This design was run with modified .lib files in place of the original ASAP7 PDK's. Gate delays, capacitances and power were changed (see the excerpt below), so these are not the results of the original ASAP7. The PDK's .lef, .gds and wire RC files are unchanged.

`src/rtl/cache_pkg.sv`:
```
// Shared instruction-cache definitions: line geometry defaults, line/word
// typedefs and the fill-engine state encoding, reused by the L1 I-cache.
package cache_pkg;

  localparam int ADDR_WIDTH     = 14;
  localparam int DATA_WIDTH     = 32;
  localparam int WORDS_PER_LINE = 8;
  localparam int OFFSET_BITS    = $clog2(WORDS_PER_LINE);

  typedef logic [DATA_WIDTH-1:0]                word_t;
  typedef logic [WORDS_PER_LINE*DATA_WIDTH-1:0] line_t;
  typedef logic [ADDR_WIDTH-1:0]                line_addr_t;

  typedef enum logic [1:0] {
    IDLE  = 2'd0,
    FETCH = 2'd1,
    DONE  = 2'd2
  } fill_state_t;

endpackage

```
`src/rtl/line_buffer.sv`:
```
// Line assembly buffer: one register per word of the line, written one word
// at a time by index, exposed as a single packed line (word i at [i*DW +: DW]).
module line_buffer #(
  parameter int DATA_WIDTH     = 32,
  parameter int WORDS_PER_LINE = 8
) (
  input  logic                                 i_clk,
  input  logic                                 i_rst,
  input  logic                                 i_we,
  input  logic [$clog2(WORDS_PER_LINE)-1:0]    i_idx,
  input  logic [DATA_WIDTH-1:0]                i_wdata,
  output logic [WORDS_PER_LINE*DATA_WIDTH-1:0] o_line
);

  logic [DATA_WIDTH-1:0] r_words [WORDS_PER_LINE];

  always_ff @(posedge i_clk or posedge i_rst) begin
    if (i_rst) begin
      for (int i = 0; i < WORDS_PER_LINE; i++) begin
        r_words[i] <= '0;
      end
    end else if (i_we) begin
      r_words[i_idx] <= i_wdata;
    end
  end

  for (genvar g = 0; g < WORDS_PER_LINE; g++) begin : g_pack
    assign o_line[g*DATA_WIDTH +: DATA_WIDTH] = r_words[g];
  end

endmodule

```
`src/rtl/imem_line_fill.sv`:
```
// Instruction-side line-fill engine: reads one aligned line from main-memory
// port 1 word by word, pacing on rising edges of memValid1, then pulses LINE_VALID.
module imem_line_fill #(
  parameter int ADDR_WIDTH     = cache_pkg::ADDR_WIDTH,
  parameter int DATA_WIDTH     = cache_pkg::DATA_WIDTH,
  parameter int WORDS_PER_LINE = cache_pkg::WORDS_PER_LINE
) (
  input  logic                                 CLK,
  input  logic                                 RST,
  input  logic                                 MISS,
  input  logic [ADDR_WIDTH-1:0]                MISS_ADDR,
  input  logic                                 FLUSH,
  output logic                                 BUSY,
  output logic                                 LINE_VALID,
  output logic [ADDR_WIDTH-1:0]                LINE_ADDR,
  output logic [WORDS_PER_LINE*DATA_WIDTH-1:0] LINE_DATA,
  output logic                                 MEM_RDEN1,
  output logic [ADDR_WIDTH-1:0]                MEM_ADDR1,
  input  logic [DATA_WIDTH-1:0]                MEM_DOUT1,
  input  logic                                 memValid1,
  output cache_pkg::fill_state_t               o_dbg_state
);

  import cache_pkg::*;

  localparam int IDX_W = $clog2(WORDS_PER_LINE);

  // Handshakes: MISS is a request sampled only while IDLE (no queuing);
  // LINE_VALID is a one-cycle result pulse with no back-pressure; memValid1
  // is consumed on its rising edge only, so a held-high level counts once.

  fill_state_t             r_state;
  logic [IDX_W-1:0]        r_cnt;
  logic [ADDR_WIDTH-1:0]   r_base;
  logic [ADDR_WIDTH-1:0]   r_mem_addr;
  logic                    r_valid_q;
  logic                    r_busy;
  logic                    r_line_valid;
  logic                    r_rden;

  logic                    w_capture;
  logic                    w_last;
  logic                    w_buf_we;
  logic [IDX_W-1:0]        w_cnt_next;
  logic [ADDR_WIDTH-1:0]   w_miss_base;

  assign w_capture   = memValid1 & ~r_valid_q;
  assign w_last      = (r_cnt == IDX_W'(WORDS_PER_LINE - 1));
  assign w_cnt_next  = r_cnt + IDX_W'(1);
  assign w_miss_base = MISS_ADDR & ~ADDR_WIDTH'(WORDS_PER_LINE - 1);
  // A FLUSH on the capture edge discards the word as well as the fill.
  assign w_buf_we    = (r_state == FETCH) && w_capture && !FLUSH;

  always_ff @(posedge CLK or posedge RST) begin
    if (RST) begin
      r_state      <= IDLE;
      r_cnt        <= '0;
      r_base       <= '0;
      r_mem_addr   <= '0;
      r_valid_q    <= 1'b0;
      r_busy       <= 1'b0;
      r_line_valid <= 1'b0;
      r_rden       <= 1'b0;
    end else begin
      r_valid_q <= memValid1;
      unique case (r_state)
        IDLE: begin
          if (MISS && !FLUSH) begin
            r_state    <= FETCH;
            r_base     <= w_miss_base;
            r_mem_addr <= w_miss_base;
            r_cnt      <= '0;
            r_busy     <= 1'b1;
            r_rden     <= 1'b1;
          end
        end
        FETCH: begin
          if (FLUSH) begin
            r_state <= IDLE;
            r_busy  <= 1'b0;
            r_rden  <= 1'b0;
          end else if (w_capture) begin
            if (w_last) begin
              r_state      <= DONE;
              r_rden       <= 1'b0;
              r_line_valid <= 1'b1;
            end else begin
              r_cnt      <= w_cnt_next;
              r_mem_addr <= r_base | ADDR_WIDTH'(w_cnt_next);
            end
          end
        end
        DONE: begin
          r_state      <= IDLE;
          r_busy       <= 1'b0;
          r_line_valid <= 1'b0;
        end
        default: begin
          r_state      <= IDLE;
          r_busy       <= 1'b0;
          r_line_valid <= 1'b0;
          r_rden       <= 1'b0;
        end
      endcase
    end
  end

  line_buffer #(
    .DATA_WIDTH    (DATA_WIDTH),
    .WORDS_PER_LINE(WORDS_PER_LINE)
  ) u_line_buffer (
    .i_clk  (CLK),
    .i_rst  (RST),
    .i_we   (w_buf_we),
    .i_idx  (r_cnt),
    .i_wdata(MEM_DOUT1),
    .o_line (LINE_DATA)
  );

  assign BUSY        = r_busy;
  assign LINE_VALID  = r_line_valid;
  assign LINE_ADDR   = r_base;
  assign MEM_RDEN1   = r_rden;
  assign MEM_ADDR1   = r_mem_addr;
  assign o_dbg_state = r_state;

endmodule

```
`config.mk`:
```
export PLATFORM = asap7
export DESIGN_NAME = imem_line_fill
export DESIGN_NICKNAME = d
export VERILOG_FILES = /design/src/rtl/cache_pkg.sv /design/src/rtl/line_buffer.sv /design/src/rtl/imem_line_fill.sv
export SDC_FILE = /design/constraint.sdc
export NUM_CORES = 1
export LEC_CHECK = 0
export BUFFER_PORTS_ARGS = -buffer_cell BUFx3_ASAP7_75t_R
export CAP_MARGIN = 20
export CORE_MARGIN = 1
export CORE_UTILIZATION = 45
export CORNER = TC
export CTS_CLUSTER_SIZE = 25
export DETAILED_ROUTE_END_ITERATION = 8
export GPL_ROUTABILITY_DRIVEN = 0
export PLACE_DENSITY = 0.69
export SLEW_MARGIN = 5
export SYNTH_ARGS = -nofsm -noshare
export SYNTH_HDL_FRONTEND = slang
export SYNTH_SLANG_ARGS = --single-unit
export TC_NLDM_LIB_FILES = /design/modified/asap7sc7p5t_AO_RVT_TT_nldm_211120.lib /design/modified/asap7sc7p5t_INVBUF_RVT_TT_nldm_220122.lib /design/modified/asap7sc7p5t_OA_RVT_TT_nldm_211120.lib /design/modified/asap7sc7p5t_SIMPLE_RVT_TT_nldm_211120.lib /design/modified/asap7sc7p5t_SEQ_RVT_TT_nldm_220123.lib
```
`constraint.sdc`:
```
# times in ps, capacitances in fF
create_clock -name CLK -period 984 [get_ports CLK]
set_input_delay 49.2 -clock CLK [delete_from_list [all_inputs] [get_ports CLK]]
set_output_delay 49.2 -clock CLK [all_outputs]
set_load 3 [all_outputs]
```
`asap7_excerpts/config.mk`:
```
# Some lines of asap7/config.mk
# The design's config.mk overrides what is set with ?=.
export DONT_USE_CELLS          = *x1p*_ASAP7* *xp*_ASAP7*
export DONT_USE_CELLS          += SDF* ICG*
export PLACE_DENSITY ?= 0.60
export MIN_ROUTING_LAYER       ?= M2
export MIN_CLK_ROUTING_LAYER   ?= M4
export MAX_ROUTING_LAYER       ?= M7
```
`asap7_excerpts/tech.lef`:
```
# Some lines of asap7/lef/asap7_tech_1x_201209.lef
LAYER M2
  TYPE ROUTING ;
  DIRECTION HORIZONTAL ;
  WIDTH 0.018 ;
  PITCH 0.045 0.036 ;
END M2
LAYER M3
  TYPE ROUTING ;
  DIRECTION VERTICAL ;
  PITCH 0.036 ;
  WIDTH 0.018 ;
END M3
LAYER M4
  TYPE ROUTING ;
  DIRECTION HORIZONTAL ;
  PITCH 0.048 ;
  WIDTH 0.024 ;
END M4
LAYER M5
  TYPE ROUTING ;
  DIRECTION VERTICAL ;
  PITCH 0.048 ;
  WIDTH 0.024 ;
END M5
LAYER M6
  TYPE ROUTING ;
  DIRECTION HORIZONTAL ;
  PITCH 0.064 ;
  WIDTH 0.032 ;
END M6
LAYER M7
  TYPE ROUTING ;
  DIRECTION VERTICAL ;
  PITCH 0.064 ;
  WIDTH 0.032 ;
  TYPE ROUTING ;
  DIRECTION VERTICAL ;
END M7
# Some lines of asap7/lef/asap7sc7p5t_28_R_1x_220121a.lef
SITE asap7sc7p5t
  CLASS CORE ;
  SIZE 0.054 BY 0.270 ;
END asap7sc7p5t
```
`asap7_excerpts/setRC.tcl`:
```
# Some lines of asap7/setRC.tcl
# Resistance in kohm and capacitance in fF, per um of wire. Final timing uses extracted values instead.
set_layer_rc -layer M2 -resistance 4.62311E-02 -capacitance 1.84542E-01
set_layer_rc -layer M3 -resistance 3.63251E-02 -capacitance 1.53955E-01
set_layer_rc -layer M4 -resistance 2.03083E-02 -capacitance 1.89434E-01
set_layer_rc -layer M5 -resistance 1.93005E-02 -capacitance 1.71593E-01
set_layer_rc -layer M6 -resistance 1.18619E-02 -capacitance 1.76146E-01
set_layer_rc -layer M7 -resistance 1.25311E-02 -capacitance 1.47030E-01
set_wire_rc -signal -resistance 3.23151E-02 -capacitance 1.73323E-01
set_wire_rc -clock -resistance 5.13971E-02 -capacitance 1.44549E-01
```
`asap7_excerpts/modified/cells.lib`:
```
/* Modified .lib (not the original ASAP7 values) */
/* Excerpt of the modified library that the flow read. It holds, for a selection of cell families,
   the type with the most instances after synthesis of run 1. Some cells of the worst setup path
   after layout of run 1 are included. Some of that path's arcs have their delay table, with only
   the index points near the path's slews and loads. The other tables are samples, cut to their
   first index points. All files have the units and conditions of the first. Other cells, attributes
   and tables are omitted. */
/* /design/modified/asap7sc7p5t_AO_RVT_TT_nldm_211120.lib (modified) */
library (asap7sc7p5t_AO_RVT_TT_nldm_211120) {
  delay_model : table_lookup;
  capacitive_load_unit (1,ff);
  leakage_power_unit : "1pW";
  time_unit : "1ps";
  voltage_unit : "1V";
  input_threshold_pct_fall : 50;
  input_threshold_pct_rise : 50;
  nom_voltage : 0.7;
  output_threshold_pct_fall : 50;
  output_threshold_pct_rise : 50;
  slew_lower_threshold_pct_fall : 10;
  slew_lower_threshold_pct_rise : 10;
  slew_upper_threshold_pct_fall : 90;
  slew_upper_threshold_pct_rise : 90;
  lu_table_template (delay_template_7x7_x1) {
    variable_1 : input_net_transition;
    variable_2 : total_output_net_capacitance;
  }
  cell (AO21x1_ASAP7_75t_R) {
    area : 0.08748;
    leakage_power () {
      value : 59.4532;
    }
    pin (Y) {
      direction : output;
      function : "(A1 * A2) + (B)";
      timing () {
        related_pin : "A1";
        timing_sense : positive_unate;
        timing_type : combinational;
        cell_rise (delay_template_7x7_x1) {
          index_1 ("5, 10");
          index_2 ("0.72, 1.44");
          values ( \
            "23.7282, 28.3854", \
            "25.3048, 29.9598" \
          );
        }
      }
    }
    pin (A1) {
      direction : input;
      capacitance : 0.45594;
    }
    pin (A2) {
      direction : input;
      capacitance : 0.467416;
    }
    pin (B) {
      direction : input;
      capacitance : 0.468004;
    }
  }
}
/* /design/modified/asap7sc7p5t_INVBUF_RVT_TT_nldm_220122.lib (modified) */
library (asap7sc7p5t_INVBUF_RVT_TT_nldm_211120) {
  lu_table_template (delay_template_7x7_x1) {
    variable_1 : input_net_transition;
    variable_2 : total_output_net_capacitance;
  }
  power_lut_template (power_template_7x7_x1) {
    variable_1 : input_transition_time;
    variable_2 : total_output_net_capacitance;
  }
  cell (BUFx2_ASAP7_75t_R) {
    area : 0.0729;
    leakage_power () {
      value : 69.5773;
    }
    pin (Y) {
      direction : output;
      function : "A";
      timing () {
        related_pin : "A";
        timing_sense : positive_unate;
        timing_type : combinational;
        cell_rise (delay_template_7x7_x1) {
          index_1 ("5, 10");
          index_2 ("1.44, 2.88");
          values ( \
            "15.4252, 18.4452", \
            "17.0444, 20.001" \
          );
        }
      }
    }
    pin (A) {
      direction : input;
      capacitance : 0.464823;
    }
  }
  cell (INVx1_ASAP7_75t_R) {
    area : 0.04374;
    leakage_power () {
      value : 43.485;
    }
    pin (Y) {
      direction : output;
      function : "!A";
      timing () {
        related_pin : "A";
        timing_sense : negative_unate;
        timing_type : combinational;
        cell_rise (delay_template_7x7_x1) {
          index_1 ("5, 10");
          index_2 ("0.72, 1.44");
          values ( \
            "8.28858, 11.8095", \
            "10.4392, 13.9391" \
          );
        }
      }
      internal_power () {
        related_pin : "A";
        rise_power (power_template_7x7_x1) {
          index_1 ("5, 10, 20");
          index_2 ("0.72, 1.44");
          values ( \
            "0.0838874, 0.0860823", \
            "0.0802035, 0.0822742", \
            "0.0789118, 0.0802208" \
          );
        }
      }
    }
    pin (A) {
      direction : input;
      capacitance : 0.588932;
    }
  }
}
/* /design/modified/asap7sc7p5t_OA_RVT_TT_nldm_211120.lib (modified) */
library (asap7sc7p5t_OA_RVT_TT_nldm_211120) {
  lu_table_template (delay_template_7x7_x1) {
    variable_1 : input_net_transition;
    variable_2 : total_output_net_capacitance;
  }
  power_lut_template (power_template_7x7_x1) {
    variable_1 : input_transition_time;
    variable_2 : total_output_net_capacitance;
  }
  cell (OA21x2_ASAP7_75t_R) {
    area : 0.10206;
    leakage_power () {
      value : 81.7981;
    }
    pin (Y) {
      direction : output;
      function : "(A1 * B) + (A2 * B)";
      timing () {
        related_pin : "A2";
        timing_sense : positive_unate;
        timing_type : combinational;
        cell_fall (delay_template_7x7_x1) {
          index_1 ("80, 160, 320");
          index_2 ("1.44, 2.88");
          values ( \
            "36.919, 40.099", \
            "47.3338, 50.7504", \
            "61.4721, 65.3216" \
          );
        }
      }
      internal_power () {
        related_pin : "B";
        when : "(!A1 * A2)";
        rise_power (power_template_7x7_x1) {
          index_1 ("5, 10");
          index_2 ("1.44, 2.88, 5.76");
          values ( \
            "0.133873, 0.140342, 0.146906", \
            "0.131019, 0.137293, 0.144025" \
          );
        }
      }
    }
    pin (A1) {
      direction : input;
      capacitance : 0.538043;
    }
    pin (A2) {
      direction : input;
      capacitance : 0.567344;
    }
    pin (B) {
      direction : input;
      capacitance : 0.555474;
    }
  }
}
/* /design/modified/asap7sc7p5t_SIMPLE_RVT_TT_nldm_211120.lib (modified) */
library (asap7sc7p5t_SIMPLE_RVT_TT_nldm_211120) {
  lu_table_template (delay_template_7x7_x1) {
    variable_1 : input_net_transition;
    variable_2 : total_output_net_capacitance;
  }
  cell (AND2x2_ASAP7_75t_R) {
    area : 0.08748;
    leakage_power () {
      value : 79.3866;
    }
    pin (Y) {
      direction : output;
      function : "(A * B)";
      timing () {
        related_pin : "A";
        timing_sense : positive_unate;
        timing_type : combinational;
        cell_rise (delay_template_7x7_x1) {
          index_1 ("5, 10, 20");
          index_2 ("1.44, 2.88");
          values ( \
            "19.2292, 22.775", \
            "20.4278, 23.963", \
            "22.7123, 26.2414" \
          );
        }
      }
    }
    pin (A) {
      direction : input;
      capacitance : 0.410827;
    }
    pin (B) {
      direction : input;
      capacitance : 0.447374;
    }
  }
  cell (NAND2x1_ASAP7_75t_R) {
    area : 0.08748;
    leakage_power () {
      value : 54.7413;
    }
    pin (Y) {
      direction : output;
      function : "(!A) + (!B)";
    }
    pin (A) {
      direction : input;
      capacitance : 0.831754;
    }
    pin (B) {
      direction : input;
      capacitance : 0.831878;
    }
  }
  cell (NAND3x1_ASAP7_75t_R) {
    area : 0.16038;
    pin (Y) {
      direction : output;
      function : "(!A) + (!B) + (!C)";
      timing () {
        related_pin : "A";
        timing_sense : negative_unate;
        timing_type : combinational;
        cell_rise (delay_template_7x7_x1) {
          index_1 ("80, 160");
          index_2 ("0.72, 1.44, 2.88");
          values ( \
            "24.9633, 30.7507, 39.932", \
            "34.8889, 42.6674, 55.0703" \
          );
        }
      }
    }
    pin (A) {
      direction : input;
      capacitance : 1.08661;
    }
    pin (B) {
      direction : input;
      capacitance : 1.05868;
    }
    pin (C) {
      direction : input;
      capacitance : 1.01472;
    }
  }
  cell (NOR2x1_ASAP7_75t_R) {
    area : 0.08748;
    leakage_power () {
      value : 67.2915;
    }
    pin (Y) {
      direction : output;
      function : "(!A * !B)";
      timing () {
        related_pin : "A";
        timing_sense : negative_unate;
        timing_type : combinational;
        cell_fall (delay_template_7x7_x1) {
          index_1 ("160, 320");
          index_2 ("23.04, 46.08");
          values ( \
            "125.337, 192.713", \
            "169.569, 244.802" \
          );
        }
      }
    }
    pin (A) {
      direction : input;
      capacitance : 0.710966;
    }
    pin (B) {
      direction : input;
      capacitance : 0.722198;
    }
  }
  cell (OR2x2_ASAP7_75t_R) {
    area : 0.08748;
    leakage_power () {
      value : 67.5837;
    }
    pin (Y) {
      direction : output;
      function : "(A) + (B)";
    }
    pin (A) {
      direction : input;
      capacitance : 0.400306;
    }
    pin (B) {
      direction : input;
      capacitance : 0.411404;
    }
  }
  cell (OR3x1_ASAP7_75t_R) {
    area : 0.08748;
    pin (Y) {
      direction : output;
      function : "(A) + (B) + (C)";
      timing () {
        related_pin : "C";
        timing_sense : positive_unate;
        timing_type : combinational;
        cell_rise (delay_template_7x7_x1) {
          index_1 ("40, 80, 160");
          index_2 ("11.52, 23.04");
          values ( \
            "58.981, 98.9525", \
            "64.379, 104.355", \
            "71.3253, 111.527" \
          );
        }
      }
    }
    pin (A) {
      direction : input;
      capacitance : 0.467292;
    }
    pin (B) {
      direction : input;
      capacitance : 0.436919;
    }
    pin (C) {
      direction : input;
      capacitance : 0.437145;
    }
  }
  cell (TIEHIx1_ASAP7_75t_R) {
    area : 0.04374;
    leakage_power () {
      value : 0.377038;
    }
    pin (H) {
      direction : output;
      function : "1";
    }
  }
}
/* /design/modified/asap7sc7p5t_SEQ_RVT_TT_nldm_220123.lib (modified) */
library (asap7sc7p5t_SEQ_RVT_TT_nldm_220123) {
  lu_table_template (delay_template_7x7) {
    variable_1 : input_net_transition;
    variable_2 : total_output_net_capacitance;
  }
  power_lut_template (passive_power_template_7x1) {
    variable_1 : input_transition_time;
  }
  cell (DFFASRHQNx1_ASAP7_75t_R) {
    area : 0.37908;
    leakage_power () {
      value : 150.049;
    }
    pin (QN) {
      direction : output;
      function : "IQN";
      timing () {
        related_pin : "CLK";
        timing_sense : non_unate;
        timing_type : rising_edge;
        cell_fall (delay_template_7x7) {
          index_1 ("5, 10, 20, 40");
          index_2 ("11.52, 23.04, 46.08");
          values ( \
            "104.305, 143.858, 220.443", \
            "106.074, 145.622, 222.205", \
            "109.506, 149.056, 225.639", \
            "115.307, 154.826, 231.365" \
          );
        }
      }
    }
    pin (CLK) {
      direction : input;
      capacitance : 0.328658;
      internal_power () {
        when : "(!D * !RESETN * !SETN * !QN)";
        rise_power (passive_power_template_7x1) {
          index_1 ("5, 10");
          values ( \
            "0.202931, 0.200722" \
          );
        }
      }
    }
    pin (D) {
      direction : input;
      capacitance : 0.398792;
    }
    pin (RESETN) {
      direction : input;
      capacitance : 0.525251;
    }
    pin (SETN) {
      direction : input;
      capacitance : 0.766409;
    }
    ff (IQN,IQNN) {
      clear : "!SETN";
      clocked_on : "CLK";
      next_state : "!D";
      preset : "!RESETN";
    }
  }
}
```
# results with the modified .lib
== Word-level counts from Yosys, hierarchy flattened ==
Cells that the tools add are included.

* Flip-flop bits (word level): 290
* Output and inout bits: 289
* Word-level logic and storage cells: 78

* Add/sub/neg operators: 1
* Magnitude comparators: 2
* Equality and inequality tests: 11
* Muxes and demuxes: 29
* Bitwise operators: 6
* Reductions and logical operators: 13

{| class="wikitable"
|+ Operators with widths
! kind !! number
|-
| 256-bit bitwise mux || 1
|-
| 32-bit demux with 3-bit select || 1
|-
| 14-bit 2-to-1 mux || 4
|-
| 32-bit 2-to-1 mux || 1
|-
| 14-bit one-hot mux with 2 select lines || 1
|-
| 14-bit by 3-bit bitwise OR with 14-bit output || 1
|-
| 3-bit 2-to-1 mux || 4
|-
| 2-bit != test (second input constant) || 6
|-
| 1-bit 2-to-1 mux || 8
|-
| 2-bit 2-to-1 mux || 4
|-
| 4-bit AND reduction || 2
|-
| 3-bit != test (second input constant) || 2
|-
| 3-bit one-hot mux with 2 select lines || 1
|-
| 5-bit AND reduction || 1
|-
| 4-bit >= comparator (second input constant) || 1
|-
| 1-bit logical AND || 4
|-
| 4-bit by 1-bit < comparator with 1-bit output (second input constant) || 1
|-
| 3-bit NOT with 4-bit output || 1
|-
| 1-bit one-hot mux with 2 select lines || 2
|-
| 2-bit one-hot mux with 2 select lines || 1
|-
| 2-bit AND reduction || 2
|-
| 3-bit by 1-bit adder with 3-bit output (second input constant) || 1
|-
| 3-bit == test (second input constant) || 1
|-
| 1-bit NOT || 3
|-
| other kinds (8) || 8
|}

== Depth between registers and ports, before layout ==
Gate-level depths: netlist of run 1.

* Word-level depth: 6
* Depth in mapped cells: 7
* Mapped depth without buffers: 4

== By module ==
From an unflattened synthesis of run 1, not the netlist that was laid out.

* Cell total of the unflattened synthesis: 1325
* Area, all modules: 195.547 um^2

{| class="wikitable"
|+ By module, submodules not included
! module !! instances !! cells each !! area an instance (um^2)
|-
| line_buffer || 1 || 1149 || 171.228
|-
| imem_line_fill || 1 || 176 || 24.319
|}

== Worst setup path before layout of run 1 ==
OpenSTA, ideal clock, no wires.

* Path type: register to register
* Start: register r_cnt[1]
* End: register u_line_buffer.r_words, in the netlist u_line_buffer.o_line[41]
* Data arrival time: 225.0 ps
* Required time: 965.1 ps
* Slack: 740.2 ps
* Stages on the path, launching flop included: 7
* Buffers on the path: 2
* Period minus slack after synthesis: 243.8 ps
* Cells stage by stage: DFFASRHQNx1 > INVx2 > OR5x1 > BUFx3 > BUFx3 > NAND2x1 > OA21x2

* Cells in the longest elaborated chain, start to end: 6

{| class="wikitable"
|+ RTL lines
! item !! RTL line !! source
|-
| start, declared || imem_line_fill.sv:33 || <nowiki>logic [IDX_W-1:0] r_cnt;</nowiki>
|-
| start signal, assigned || imem_line_fill.sv:88 || <nowiki>r_cnt <= w_cnt_next;</nowiki>
|-
| 3-bit NOT with 4-bit output (implied by the code) (*) || line_buffer.sv:23 || <nowiki>r_words[i_idx] <= i_wdata;</nowiki>
|-
| 4-bit >= comparator (implied by the code) or 4-bit by 1-bit < comparator with 1-bit output (tied branches) || line_buffer.sv:23 ||
|-
| 1-bit logical AND (implied by the code) || line_buffer.sv:23 ||
|-
| 32-bit 2-to-1 mux (implied by the code) || line_buffer.sv:23 ||
|-
| 32-bit demux with 3-bit select (*) || line_buffer.sv:23 ||
|-
| 256-bit bitwise mux (*) || line_buffer.sv:23 ||
|-
| end signal, assigned by index || line_buffer.sv:23 ||
|-
| end, declared || line_buffer.sv:15 || <nowiki>logic [DATA_WIDTH-1:0] r_words [WORDS_PER_LINE];</nowiki>
|}

Every way passes the cells marked *; elsewhere a longest branch is shown, timed or not.
A chain may end at the register's enable or synchronous reset.

== Worst setup path in the final report of run 1 ==
* Start: register r_state[1], in the netlist o_dbg_state[1]
* End: register u_line_buffer.r_words, in the netlist u_line_buffer.o_line[212]

* Cells in the longest elaborated chain, start to end: 3

{| class="wikitable"
|+ RTL lines
! item !! RTL line !! source
|-
| start, declared || imem_line_fill.sv:32 || <nowiki>fill_state_t r_state;</nowiki>
|-
| start signal, assigned || imem_line_fill.sv:56 || <nowiki>r_state <= IDLE;</nowiki>
|-
| start signal, assigned || imem_line_fill.sv:69 || <nowiki>r_state <= FETCH;</nowiki>
|-
| start signal, assigned || imem_line_fill.sv:79 || <nowiki>r_state <= IDLE;</nowiki>
|-
| 2-bit by 1-bit == test with 1-bit output || imem_line_fill.sv:52 || <nowiki>assign w_buf_we = (r_state == FETCH) && w_capture && !FLUSH;</nowiki>
|-
| 1-bit logical AND (2 in series) || imem_line_fill.sv:52 ||
|}

Every way passes these cells.

== Cells and area after synthesis of run 1, for the excerpt's cell types ==
{| class="wikitable"
|+ Cells by type
! cell type !! number !! total area (um^2)
|-
| INVx1 || 289 || 12.641
|-
| DFFASRHQNx1 || 287 || 108.796
|-
| OA21x2 || 271 || 27.658
|-
| NAND2x1 || 102 || 8.923
|-
| BUFx2 || 85 || 6.196
|-
| OR2x2 || 78 || 6.823
|-
| AO21x1 || 68 || 5.949
|-
| OR3x1 || 39 || 3.412
|-
| AND2x2 || 4 || 0.350
|-
| NOR2x1 || 3 || 0.262
|-
| NAND3x1 || 1 || 0.160
|-
| TIEHIx1 || 1 || 0.044
|-
| types not in the excerpt (19) || 80 || 9.550
|-
| total || 1308 || 190.765
|}

== Slew, load and delay along the final worst setup path of run 1 ==
Loads are pin plus wire capacitance. Wire resistance can move a delay away from a plain table lookup.

* Path type: register to register
* Clock arrival at the launching flip-flop: 83.2 ps

{| class="wikitable"
|+ Arcs
! cell type !! arc !! transitions !! wire delay to the input (ps) !! input transition (ps) !! load capacitance (fF) !! arc delay (ps)
|-
| DFFASRHQNx1 || CLK -> QN || rise -> fall || 0.0 || 12.6 || 19.31 || 131.3
|-
| NAND3x1 || A -> Y || fall -> rise || 2.4 || 156.3 || 1.39 || 41.5
|-
| OR3x1 || C -> Y || rise -> rise || 0.0 || 43.3 || 21.94 || 92.7
|-
| NOR2x1 || A -> Y || rise -> fall || 2.1 || 182.9 || 26.30 || 137.3
|-
| OA21x2 || A2 -> Y || fall -> fall || 12.4 || 203.5 || 0.46 || 48.8
|}

* Data arrival time: 551.8 ps
* Required time: 1058.3 ps
* Slack: 506.5 ps

# results with the modified .lib
==> run_results.csv, run 1 <==
group,metric,value,unit
run_status,status,"finished clean",
sta,finalHoldViolCount,0,
critical_path,start_kind,"flop",
yosys,synth_comb_area_leader,"compound AO/OA/AOI/OAI gates",
cts,cts_setup_buffers,0,
sta,fmax,2090,MHz
drt,wl_per_cell,2.39,um
sta,timing.setup.tns,0,ps
place,io_buffers,333,
die,die-area,510,sq um
yosys,synth_fa_ha_area_share,0,%
grt,grt_overflow,0,
place,dp_cells,1975,
drt,drtIter0Drc,327,
yosys,synth_area,191,sq um
cts,clockBufferDepth,3,
grt,grt_pass1_vias,12647,
power,clkPwrFrac,22.1,%
power,power.density,3970,nW/um^2
die,die_h,22.6,um
critical_path,critical_path.max_fanout,33,
sta,slew_violations,0,
die,rows,75,
critical_path,required,1058,ps
sta,rsz0062_at_grt,"false",
critical_path,crit_path_end_kind,"flop",
grt,grt_util_m2,27.1,%
yosys,yosysSeqAreaShare,57.0,%
critical_path,worstPathArrival,552,ps
place,dp_hpwl,3.34,mm
die,initial_core_util,45.9,%
grt,grt_start_max_net_pins,141,
cts,clk_latency,83,ps
yosys,synth_compound_area_share,20.4,%
grt,grt_use_m4,4.17,%
yosys,synthSimpleGateAreaFrac,11.3,%
power,p_leak,0.105,uW
final_layout,drive_gt1_share,42.0,%
final_layout,fill_cells,2168,
power,p_sw_share,36.3,%
cts,root_buffer,"BUFx4",
sta,hold-worst-slack,6.28,ps
drt,vias,14045,
hold_path,min_path_type,"in2reg",
cts,path_clk_slew,13,ps
final_layout,fin_util,57.9,%
sta,tightest_slew,256,ps
sta,slew_headroom,20.0,%
yosys,syn_avg_cell_area,0.146,sq um
final_layout,diodes,0,
drt,firstDrtPassIters,4,
final_layout,layout_common_cells,"BUFx3, INVx1, DFFASRHQNx1, TIEHIx1, OA21x2",
die,die_w,22.6,um
yosys,synthCells,1308,
power,combPwrFrac,42.7,%
power,switchingPower,347,uW
yosys,synth-seq-cells,287,
sta,setup_viol,0,
drt,ant_nets,0,
yosys,yosysWarningCount,1,
yosys,synth-xor-area-share,0,%
drt,remaining_drc_errors,0,
final_layout,nets,1969,
final_layout,fin_cells,2088,
power,finalPower,955,uW
final_layout,final_common_cell,"BUFx3",
power,power_frac_seq,35.2,%
grt,grt-busiest-layer,"M2",
grt,grt_pass1_wl,7.41,mm
cts,cts_max_level,2,
drt,vias_per_cell,6.73,
power,p_int,608,uW
sta,period_minus_slack,477,ps
critical_path,path_class,"reg2reg",
cts,clock-sinks,287,
run,cap_violations,0,
cts,cts_buffers,35,
final_layout,regArea,109,sq um
sta,finClkSkew,5.29,ps
final_layout,multi_input_area,60.5,sq um
final_layout,syn2layout_area_growth,26.1,%
drt,wl,4.99,mm
power,irDropWorstVdd,1.65,mV
cts,cts_tree,"done",
grt,m3_usage,23.0,%
yosys,yosysUniqueCellTypes,31,
die,coreArea,416,sq um
die,io_pins,340,
grt,track_usage,11.7,%
sta,finalCritPeriodShare,48.5,%
cts,cts_resized,0,
==> through the flow <==
| step | worst slack (ps) | area [sq um] |
|---|---|---|
| detailed placement | 513 | 229 |
| global route | 481 | 241 |
| finish | 507 | 241 |
| global placement | 518 | 229 |
| CTS | 509 | 240 |
| floorplan | 261 | 203 |
==> flip-flops by register name, indices dropped and copies added (netlist names) <==
signal,count
BUSY,1
MEM_RDEN1,1
MEM_ADDR1,12
u_line_buffer.o_line,256
r_valid_q,1
r_cnt,2
LINE_ADDR,11
LINE_VALID,1
o_dbg_state,2
==> logic make-up (layout without fill, tap and decap cells) <==
| logic type | Yosys count | in the layout |
|---|---|---|
| simple gates | 241 | 241 |
| compound gates | 376 | 376 |
| other cells | 2 | 290 |
| buf+inv | 402 | 744 |
| flops | 287 | 287 |
==> power by group through the flow <==
stage	Clock (uW)	Sequential (uW)	Combinational, uW
2_1_floorplan	0	337	277
6_report	211	336	408
3_5_place_dp	0	340	405
5_1_grt	225	340	428
4_1_cts	213	336	410
3_3_place_gp	0	339	402
==> Yosys cell counts <==
master	count	area share, %
AO21x1	68	3.1
OR2x2	78	3.6
INVx4	1	0.046
NAND2x1	102	4.7
OA21x2	271	14
NAND2x2	1	0.076
TIELOx1	1	0.023
NAND3x1	1	0.084
AND5x1	2	0.12
OR3x1	39	1.8
INVx1	289	6.6
AO221x1	1	0.076
DFFASRHQNx1	287	57
BUFx3	22	1.0
OA211x2	1	0.061
INVx2	2	0.061
NOR3x1	1	0.084
AND2x2	4	0.18
AOI21x1	12	0.73
NOR2x1	3	0.14
NOR2x2	1	0.076
TIEHIx1	1	0.023
AO22x1	2	0.14
BUFx2	85	3.2
AOI211x1	11	1.0
AO32x1	1	0.061
BUFx6f	3	0.23
OR5x1	4	0.24
AND4x1	3	0.16
AO22x2	9	0.69
OR4x1	2	0.11
==> routing by layer <==
layer,up-vias,wire length [um]
M1,4940,-
M2,7766,1780
M3,1104,2360
M4,235,634
M5,0,210
M6,0,0
M7,-,0
==> area by class of cell <==
class	instances	share of cell area [%]
Timing Repair Buffer	395	14.0
Multi-Input combinational cell	617	25.1
Inverter	292	5.36
Sequential cell	287	45.2
Tie cell	290	5.27
Clock buffer	48	2.96
Clock inverter	9	0.170
Tap cell	150	1.82
==> worst max-delay path, cell delays in order, from the launching register on <==
cell and delay, ps:
DFFASRHQNx1 131, NAND3x1 42, OR3x1 93, NOR2x1 137
OA21x2 49
==> final timing paths <==
path,slack (ps),startpoint,end,cells after the start
max,507,o_dbg_state[1]$_DFFE_PP0P_,u_line_buffer.o_line[212]$_DFFE_PP0P_,4
min,6,MEM_DOUT1[29],u_line_buffer.o_line[253]$_DFFE_PP0P_,3
max reg2reg,507,o_dbg_state[1]$_DFFE_PP0P_,u_line_buffer.o_line[212]$_DFFE_PP0P_,4
min reg2reg,66,u_line_buffer.o_line[166]$_DFFE_PP0P_,u_line_buffer.o_line[166]$_DFFE_PP0P_,2
max in group asynchronous,815,RST,u_line_buffer.o_line[141]$_DFFE_PP0P_,4
min in group asynchronous,13,RST,u_line_buffer.o_line[158]$_DFFE_PP0P_,3
==> repair_timing <==
action | in CTS | in global routing
hold endpoints to repair | 241 | 16
hold buffers | 49 | 7
setup endpoints to repair | 0 | 0
Power figures use the tool's default switching activity.
==> inputs of run 2 (changes only) <==
- ABC_AREA: unset -> 1
- clock period: 984 -> 480 ps (I/O delays scaled with it)
# results with the modified .lib
==> run_results.csv, run 2 <==
group,metric,value,unit
critical_path,r2r_end,"u_line_buffer.o_line[200]$_DFFE_PP0P_",
run,cap_violations,0,
cts,clockBufferDepth,3,
cts,root_buffer,"BUFx8",
yosys,ys_async_sr_fraction,100,%
place,dpl_cell_area,253,sq um
sta,slew_violations,0,
sta,timing.setup.tns,0,ps
grt,track_usage,10.7,%
sta,fmax,2840,MHz
critical_path,crit_path_end_kind,"flop",
yosys,yosys.area.top_type_share,51.2,%
yosys,synth_area,212,sq um
yosys,yosysTopAreaCell,"DFFASRHQNx1",
cts,cts_resized,0,
sta,finalCritPeriodShare,73.3,%
sta,setup_viol,0,
critical_path,worstReg2RegStart,"o_dbg_state[1]$_DFFE_PP0P_",
yosys,yosysSeqAreaShare,51.2,%
sta,tightest_slew,167,ps
cts,cts_buffers,17,
yosys,synth-main-ff-cell,"DFFASRHQNx1",
yosys,synth_area_leaders,"DFFASRHQNx1, NOR2x1, NOR3x1, OAI21x1, NAND2x1",
cts,clk_latency,73,ps
die,die_h,23.7,um
drt,wl,5.03,mm
critical_path,reg2reg_depth,7,
grt,grt_pass1_wl,7.68,mm
final_layout,diodes,0,
cts,cts_tree,"done",
final_layout,nets,2164,
yosys,syn_avg_cell_area,0.145,sq um
sta,finClkSkew,6.64,ps
place,dp_cells,2159,
drt,firstDrtPassIters,3,
critical_path,path_class,"reg2reg",
drt,vias,14398,
critical_path,required,545,ps
final_layout,syn2layout_area_growth,25.1,%
sta,slew_headroom,47.7,%
final_layout,layout_common_cells,"BUFx3, NOR2x1, INVx1",
drt,drtIter0Drc,327,
final_layout,fin_util,56.8,%
final_layout,fin_cells,2282,
power,p_leak,0.112,uW
critical_path,worstPathArrival,417,ps
cts,path_clk_slew,12,ps
place,io_buffers,333,
grt,grt_overflow,0,
sta,hold-worst-slack,9.13,ps
critical_path,critical_path.max_fanout,27,
grt,grt_start_max_net_pins,83,
final_layout,drive_gt1_share,24.1,%
sta,period_minus_slack,352,ps
cts,clock-sinks,287,
final_layout,largest_reg_flops,256,
drt,remaining_drc_errors,0,
yosys,synth.most_common_cell,"NOR2x1",
die,initial_core_util,45.4,%
drt,ant_nets,0,
drt,wl_per_cell,2.21,um
final_layout,fin_area,266,sq um
die,die-area,563,sq um
die,rows,80,
final_layout,final_common_cell,"BUFx3",
die,coreArea,468,sq um
sta,rsz0062_at_grt,"false",
cts,cts_setup_buffers,0,
yosys,synth-seq-cells,287,
grt,grt_pass1_vias,13462,
yosys,yosysUniqueCellTypes,22,
place,dp_hpwl,3.55,mm
yosys,synthCells,1462,
hold_path,min_path_type,"in2async",
die,die_w,23.7,um
sta,finalHoldViolCount,0,
critical_path,reg2reg_slack,128,ps
run_status,status,"finished clean",
die,io_pins,340,
power,irDropWorstVdd,5.25,mV
yosys,yosysWarningCount,1,
power,power.density,8570,nW/um^2
critical_path,start_kind,"flop",
yosys,synth_common_cells,"NOR2x1, INVx1, DFFASRHQNx1",
cts,cts_max_level,1,
drt,vias_per_cell,6.31,
[run 2: cell count changes in the layout (fill, tap and decap cells not counted), moves of 11 or more]
cell,previous run,this run
BUFx16f,0,14
OR2x2,78,0
BUFx8,32,3
NOR3x1,1,134
AOI211x1,11,0
BUFx2,64,100
OR3x1,39,15
NOR2x1,3,306
AOI21x1,12,1
NAND2x1,102,150
OAI21x1,0,134
AO21x1,68,1
OA21x2,271,22
[run 2: worst max-delay path by stage]
stage,startpoint,slack (ps),endpoint
final,o_dbg_state[1]$_DFFE_PP0P_,128,u_line_buffer.o_line[200]$_DFFE_PP0P_
after global routing,o_dbg_state[1]$_DFFE_PP0P_,110,u_line_buffer.o_line[199]$_DFFE_PP0P_
after CTS,o_dbg_state[1]$_DFFE_PP0P_,126,u_line_buffer.o_line[198]$_DFFE_PP0P_
after detailed placement,o_dbg_state[1]$_DFFE_PP0P_,130,u_line_buffer.o_line[199]$_DFFE_PP0P_
after global placement,o_dbg_state[1]$_DFFE_PP0P_,134,u_line_buffer.o_line[200]$_DFFE_PP0P_
after floorplan,RST,127,BUSY$_DFFE_PP0P_
[run 2: critical path: stages (launching register included)]
cell,delay (ps)
DFFASRHQNx1,74
INVx3,19
NOR2x2,42
NAND2x2,49
NOR2x2,61
BUFx3,55
NAND2x1,23
OAI21x1,11
[run 2: kinds of logic after synthesis]
| kind of cell | Yosys count | synth area share, % |
|---|---|---|
| and+or+nand+nor | 613 | 30.0 |
| other | 2 | 0.0412 |
| DFF | 287 | 51.2 |
| AOI/OAI and AO/OA | 158 | 8.52 |
| buffers and inverters | 402 | 10.2 |
[run 2: metal layers]
metal	vias to the layer above	global-route usage, %	routed length [um]
M7	-	0	0
M6	0	0	0
M5	0	2.08	182
M4	212	3.39	551
M3	867	22.0	2450
M2	8009	25.2	1850
M1	5310	-	-
[run 2: final cells by class]
type | instances | area, sq um
clock buffers | 24 | 5.67
tie cells | 290 | 12.7
clock inverters | 4 | 0.190
fillers | 2430 | 202
well taps | 160 | 4.67
multi-input cells | 771 | 81.8
flip-flops and latches | 287 | 109
repair buffers | 452 | 38.7
inverters | 294 | 13.0
[run 2: through the flow]
| stage | worst slack, ps | total power (uW) |
|---|---|---|
| final | 128 | 2280 |
| after global routing | 110 | 2370 |
| after CTS | 126 | 2290 |
| after detailed placement | 130 | 1880 |
| after global placement | 134 | 1870 |
| after floorplan | 127 | 1490 |
[run 2: where the power goes]
part	switching (uW)	internal, uW	total, uW
logic	619	403	1020
registers	119	737	856
clock network	196	202	398
total	933	1340	2280
[run 2: what timing repair did]
| action | in CTS | in global routing |
|---|---|---|
| hold buffers | 94 | 1 |
| hold endpoints to repair | 362 | 14 |
| endpoints found under the setup margin | 0 | 0 |
